## src/rtl/peridot_phy_rxd_sampler_if.sv

```systemverilog
// ============================================================================
// Module   : peridot_phy_rxd_sampler_if
// Brief    : Serial line input and Avalon-ST byte source of the UART RX PHY.
// Revision : 1.0 - initial release
// ============================================================================
`default_nettype none

interface peridot_phy_rxd_sampler_if;
  logic       rxd;
  logic       out_ready;
  logic       out_valid;
  logic [7:0] out_data;
  logic       out_error;
  logic       overrun;

  // master is the receiver PHY (byte source); slave is the line driver / consumer
  modport master (
    input  rxd,
    input  out_ready,
    output out_valid,
    output out_data,
    output out_error,
    output overrun
  );

  modport slave (
    output rxd,
    output out_ready,
    input  out_valid,
    input  out_data,
    input  out_error,
    input  overrun
  );
endinterface

`default_nettype wire

```

## src/rtl/peridot_phy_rxd_sampler.sv

```systemverilog
// ============================================================================
// Module   : peridot_phy_rxd_sampler
// Brief    : 8N1 UART receiver PHY, mid-bit sampling, Avalon-ST byte output.
// Revision : 1.0 - initial release
// ============================================================================
`default_nettype none

module peridot_phy_rxd_sampler #(
  parameter int CLOCK_FREQUENCY = 50000000,
  parameter int UART_BAUDRATE   = 115200
) (
  input  wire logic                      clk,
  input  wire logic                      reset_n,
  peridot_phy_rxd_sampler_if.master      bus
);

  localparam int          c_div_full     = CLOCK_FREQUENCY / UART_BAUDRATE - 1;
  localparam logic [11:0] c_clock_divnum = c_div_full[11:0];
  localparam logic [11:0] c_half_divnum  = c_clock_divnum >> 1;

  typedef enum logic [1:0] {
    ST_IDLE  = 2'd0,
    ST_START = 2'd1,
    ST_DATA  = 2'd2,
    ST_STOP  = 2'd3
  } state_t;

  state_t      r_state;
  logic        r_sync1;
  logic        r_rxd_s;
  logic        r_rxd_d;
  logic [11:0] r_divcount;
  logic [2:0]  r_bitcount;
  logic [7:0]  r_shift;
  logic        r_out_valid;
  logic [7:0]  r_out_data;
  logic        r_out_error;
  logic        r_overrun;

  logic        w_tick;
  logic        w_load;

  assign w_tick = (r_divcount == 12'd0);
  assign w_load = (r_state == ST_STOP) && w_tick;

  always_ff @(posedge clk) begin
    if (!reset_n) begin
      r_state     <= ST_IDLE;
      r_sync1     <= 1'b1;
      r_rxd_s     <= 1'b1;
      r_rxd_d     <= 1'b1;
      r_divcount  <= 12'd0;
      r_bitcount  <= 3'd0;
      r_shift     <= 8'h00;
      r_out_valid <= 1'b0;
      r_out_data  <= 8'h00;
      r_out_error <= 1'b0;
      r_overrun   <= 1'b0;
    end else begin
      r_sync1 <= bus.rxd;
      r_rxd_s <= r_sync1;
      r_rxd_d <= r_rxd_s;

      if ((r_state != ST_IDLE) && !w_tick) begin
        r_divcount <= r_divcount - 12'd1;
      end

      case (r_state)
        ST_IDLE: begin
          // only a high-to-low transition starts a frame, so a held break is ignored
          if (r_rxd_d && !r_rxd_s) begin
            r_divcount <= c_half_divnum;
            r_state    <= ST_START;
          end
        end
        ST_START: begin
          if (w_tick) begin
            if (!r_rxd_s) begin
              r_divcount <= c_clock_divnum;
              r_bitcount <= 3'd0;
              r_state    <= ST_DATA;
            end else begin
              r_state <= ST_IDLE;
            end
          end
        end
        ST_DATA: begin
          if (w_tick) begin
            r_shift    <= {r_rxd_s, r_shift[7:1]};
            r_divcount <= c_clock_divnum;
            if (r_bitcount == 3'd7) begin
              r_state <= ST_STOP;
            end else begin
              r_bitcount <= r_bitcount + 3'd1;
            end
          end
        end
        ST_STOP: begin
          if (w_tick) begin
            r_state <= ST_IDLE;
          end
        end
        default: r_state <= ST_IDLE;
      endcase

      // a load coinciding with a transfer replaces the delivered byte without overrun
      r_overrun <= w_load && r_out_valid && !bus.out_ready;
      if (w_load) begin
        r_out_data  <= r_shift;
        r_out_error <= ~r_rxd_s;
        r_out_valid <= 1'b1;
      end else if (r_out_valid && bus.out_ready) begin
        r_out_valid <= 1'b0;
      end
    end
  end

  assign bus.out_valid = r_out_valid;
  assign bus.out_data  = r_out_data;
  assign bus.out_error = r_out_error;
  assign bus.overrun   = r_overrun;

endmodule

`default_nettype wire
```

## src/flat_wrapper.sv

```systemverilog
// flat-port wrapper written by rule: the top's interface ports become plain ports
module peridot_phy_rxd_sampler_flat 
#(
  parameter int CLOCK_FREQUENCY = 50000000,
  parameter int UART_BAUDRATE   = 115200
)
  (clk, reset_n, bus_rxd, bus_out_ready, bus_out_valid, bus_out_data, bus_out_error, bus_overrun);
  peridot_phy_rxd_sampler_if bus_i ();
  input  wire logic clk;
  input  wire logic reset_n;
  input wire logic [$bits(bus_i.rxd)-1:0] bus_rxd;
  input wire logic [$bits(bus_i.out_ready)-1:0] bus_out_ready;
  output wire logic [$bits(bus_i.out_valid)-1:0] bus_out_valid;
  output wire logic [$bits(bus_i.out_data)-1:0] bus_out_data;
  output wire logic [$bits(bus_i.out_error)-1:0] bus_out_error;
  output wire logic [$bits(bus_i.overrun)-1:0] bus_overrun;
  assign bus_i.rxd = bus_rxd;
  assign bus_i.out_ready = bus_out_ready;
  assign bus_out_valid = bus_i.out_valid;
  assign bus_out_data = bus_i.out_data;
  assign bus_out_error = bus_i.out_error;
  assign bus_overrun = bus_i.overrun;
  peridot_phy_rxd_sampler #(.CLOCK_FREQUENCY(CLOCK_FREQUENCY), .UART_BAUDRATE(UART_BAUDRATE)) u_core (.clk(clk), .reset_n(reset_n), .bus(bus_i));
endmodule
```

## config.mk

```make
export PLATFORM = ihp-sg13g2
export DESIGN_NAME = peridot_phy_rxd_sampler_flat
export DESIGN_NICKNAME = d
export VERILOG_FILES = /design/src/rtl/peridot_phy_rxd_sampler_if.sv /design/src/rtl/peridot_phy_rxd_sampler.sv /design/src/flat_wrapper.sv
export SDC_FILE = /design/constraint.sdc
export NUM_CORES = 1
export LEC_CHECK = 0
export ABC_AREA = 1
export BUFFER_PORTS_ARGS = -buffer_cell sg13g2_buf_2
export CAP_MARGIN = 20
export CORE_MARGIN = 24
export CORE_UTILIZATION = 51
export DETAILED_ROUTE_END_ITERATION = 16
export PLACE_DENSITY = 0.72
export SLEW_MARGIN = 10
export SYNTH_ARGS = -nofsm -noshare
export SYNTH_HDL_FRONTEND = slang
export SYNTH_SLANG_ARGS = --single-unit
```

## constraint.sdc

```tcl
create_clock -name clk -period 1.3 [get_ports clk]
set_input_delay 0.065 -clock clk [delete_from_list [all_inputs] [get_ports clk]]
set_output_delay 0.065 -clock clk [all_outputs]
set_load 0.01 [all_outputs]
```

==> run_results.csv <==
group,metric,value,unit
layout,final_nets,278,
critical_path,cp_cell_sequence,"nor2_2 > nor2b_1 > nand2_2 > buf_1 > nand2_2 > inv_2 > nand2_2 > nor3_1 > inv_1 > nor2_1 > inv_1 > and3_1",
grt,track_usage,0.0434,
floorplanning,start_util,0.547,
power_and_ir_drop,switching_share,0.251,
grt,grt_pass1_wl,7870,um
sta,fin_crit_sh,0.947,
critical_path,cp.arrival,1.33,ns
drt,drc,0,
placed_design,place_area,3720,um^2
layout,multiInputGateArea,1180,um^2
floorplanning,num_rows,20,
floorplanning,die_w,129,um
sta,maxSlewViolCount,0,
sta,worst_pin_slew,0.208,ns
clocking,cts_made_buffers,9,
placed_design,io_buffers,14,
drt,wl,4910,um
layout,seq_area,1920,um^2
placed_design,gp_congestion,0.470,
clocking,cts_num_sinks,39,
grt,grt_overflow,0,
clocking,clockBufferDepth,2,
critical_path,rrSetupSlack,0.07,ns
layout,final_common_cell,"tiehi",
clocking,h-tree-depth,3,
logic_synthesis,ys_warn_count,1,
critical_path,worstReg2RegStart,"u_core.r_divcount[6]$_SDFF_PN0_",
critical_path,crit_required,1.39,ns
power_and_ir_drop,switching_power,0.804,mW
min_path,hold_class,"in -> reg",
critical_path,worstRegToRegCells,12,
floorplanning,coreArea,6060,um^2
power_and_ir_drop,comb_power_share,0.248,
critical_path,start_kind,"flip-flop",
power_and_ir_drop,p_leak,149,nW
layout,final_cell_mix,"39 x tiehi, 34 x dfrbpq_1, 30 x a21oi_1",
critical_path,criticalPathCategory,"reg -> reg",
sta,max_freq,812,MHz
drt,routedWlPerCell,18.0,um
grt,grt_start_max_net_pins,9,
sta,finalSetupViolations,0,
critical_path,cp-endpoint,"u_core.r_divcount[11]$_SDFF_PN0_",
clocking,clock_latency,0.22,ns
power_and_ir_drop,seq_power_share,0.596,
drt,postRouteAntennaNets,0,
layout,fill_cells,318,
sta,hold_viol,0,
power_and_ir_drop,p_clk_frac,0.157,
logic_synthesis,synth_top_area_frac,0.577,
drt,dr.pass1.iters,4,
power_and_ir_drop,power_density,817,nW/um^2
logic_synthesis,synth_area_leaders,"dfrbpq_1 58%, a21oi_1 8.2%, o21ai_1 6.3%, inv_1 4.8%, nand2_1 4.6%",
logic_synthesis,synth_cell_type_count,25,
sta,drv_fanout,0,
logic_synthesis,yosys_register_bits,39,
drt,vias,1407,
layout,syn_to_final_growth,18.5,%
critical_path,rr_endpoint,"u_core.r_divcount[11]$_SDFF_PN0_",
sta,slew_headroom,0.917,
logic_synthesis,syn_inst,202,
clocking,cts_tree,"built",
logic_synthesis,syn-cell-area,3310,um^2
critical_path,critPathCaptureType,"flip-flop",
layout,design_area,3930,um^2
sta,setup_tns,0,ns
floorplanning,die_y,129,um
critical_path,slowest_stage,"dfrbpq_1",
drt,first_iter_violations,98,
clocking,cts-root-buf,"buf_4",
floorplanning,die-area,16500,um^2
logic_synthesis,yosysTopAreaCell,"dfrbpq_1",
drt,drt-vias-per-instance,5.15,
status,status,"complete, no violations",
logic_synthesis,avgSynthCellArea,16.4,um^2
layout,insertedDiodeCount,0,
placed_design,dp_hpwl,3810,um
critical_path,cpPeakStageDelay,0.20,ns
critical_path,crit_top_cell,"nand2_2",
clocking,clk_pin_slew,0.04,ns
grt,grt_antenna_before_repair,0,
sta,skew,0.00478,ns
floorplanning,taps,0,
run,maxCapViolations,0,
power_and_ir_drop,ir_drop,3610,uV
logic_synthesis,yosysSeqAreaShare,0.577,
power_and_ir_drop,intPower,2.40,mW
grt,grt_pass1_vias,1413,
critical_path,cp_max_fo,5,
critical_path,critPathLaunch,"u_core.r_divcount[6]$_SDFF_PN0_",
layout,drive_gt1_frac,0.187,
sta,finalCriticalPeriod,1.23,ns
floorplanning,pin_count,15,
==> worst min-delay path by stage <==
stage,depth (start not counted),from,slack [ns],to
final,3,reset_n,0.03,u_core.bus.out_data[4]$_SDFFE_PN0P_
after CTS,2,bus_rxd,0.002,u_core.r_sync1$_SDFF_PN1_
after detailed placement,2,bus_rxd,0.23,u_core.r_sync1$_SDFF_PN1_
after floorplan,1,bus_rxd,0.16,u_core.r_sync1$_SDFF_PN1_
after global routing,3,reset_n,0.01,u_core.bus.out_data[4]$_SDFFE_PN0P_
after global placement,2,bus_rxd,0.23,u_core.r_sync1$_SDFF_PN1_
==> layout make-up <==
cell class                      instances  share of cell area
Multi-Input combinational cell        127               0.300
Clock inverter                          1             0.00139
Timing Repair Buffer                   28              0.0615
Tie cell                               39              0.0721
Sequential cell                        39               0.489
Clock buffer                            9              0.0333
Inverter                               30              0.0425
==> cell usage after synthesis <==
| library cell | n |
|---|---|
| nor3_2 | 1 |
| buf_2 | 1 |
| a21o_1 | 1 |
| nor2b_1 | 7 |
| xnor2_1 | 3 |
| a21oi_1 | 30 |
| nor2_2 | 7 |
| nand2_2 | 3 |
| tiehi | 1 |
| buf_4 | 2 |
| nand2_1 | 21 |
| o21ai_1 | 23 |
| nor2b_2 | 1 |
| inv_2 | 1 |
| nand2b_1 | 6 |
| nor3_1 | 4 |
| inv_1 | 29 |
| and3_1 | 1 |
| nand4_1 | 2 |
| dfrbpq_1 | 39 |
| buf_1 | 1 |
| nor2_1 | 14 |
| xor2_1 | 1 |
| buf_8 | 1 |
| a21oi_2 | 2 |
==> per-stage QoR <==
stage	setup slack, ns	utilization	cells	hold WS [ns]	total power, mW
global placement	0.0703	0.614	259	0.227	2.58
CTS	0.0876	0.637	269	0.00239	3.10
floorplan	0.204	-	240	0.162	2.47
detailed placement	0.0953	0.614	259	0.232	2.59
global route	-0.0245	0.648	273	0.0113	3.38
finish	0.0689	0.648	273	0.0269	3.21
==> per-layer routing <==
| metal | wire [um] | vias up | global-route usage |
|---|---|---|---|
| Metal3 | 2130 | 18 | 0.0692 |
| Metal2 | 2680 | 607 | 0.109 |
| Metal4 | 97 | 0 | 0 |
| Metal5 | 0 | - | 0 |
| Metal1 | - | 782 | - |
==> cells by family after synthesis <==
group                     count (synthesis)  synth area share
DFF                                      39             0.577
other                                     1           0.00219
AOI/OAI and AO/OA                        56             0.158
buffers and inverters                    35            0.0706
and+or+nand+nor                          67             0.175
xor gates and xnor gates                  4            0.0175
==> state kept, by name, summed over array words and instances (netlist names) <==
signal,cells
u_core.r_bitcount,3
u_core.bus.out_error,1
u_core.bus.out_data,8
u_core.r_rxd_s,1
u_core.r_sync1,1
u_core.r_rxd_d,1
u_core.r_shift,8
u_core.bus.out_valid,1
u_core.r_divcount,12
u_core.bus.overrun,1
u_core.r_state,2
==> worst max-delay path, delay by kind of cell, from the launching register on <==
family        cells  cell delay [ns]
flops             1             0.20
buf+inv           4             0.26
simple gates      8             0.65
==> power groups by stage <==
| stage | clock network, mW | logic (mW) | registers (mW) |
|---|---|---|---|
| after floorplan | 0 | 0.569 | 1.90 |
| after global placement | 0 | 0.664 | 1.92 |
| after detailed placement | 0 | 0.673 | 1.92 |
| after CTS | 0.520 | 0.677 | 1.90 |
| after global routing | 0.566 | 0.895 | 1.92 |
| final | 0.502 | 0.794 | 1.91 |
==> repair_timing <==
| item | CTS | global route |
|---|---|---|
| resized for setup | 0 | 12 |
| setup buffers | 0 | 3 |
| hold endpoints to repair | 0 | 1 |
| hold buffers | 0 | 1 |
| setup endpoints to repair | 0 | 13 |
No activity file was read; power rests on OpenSTA's default activity.
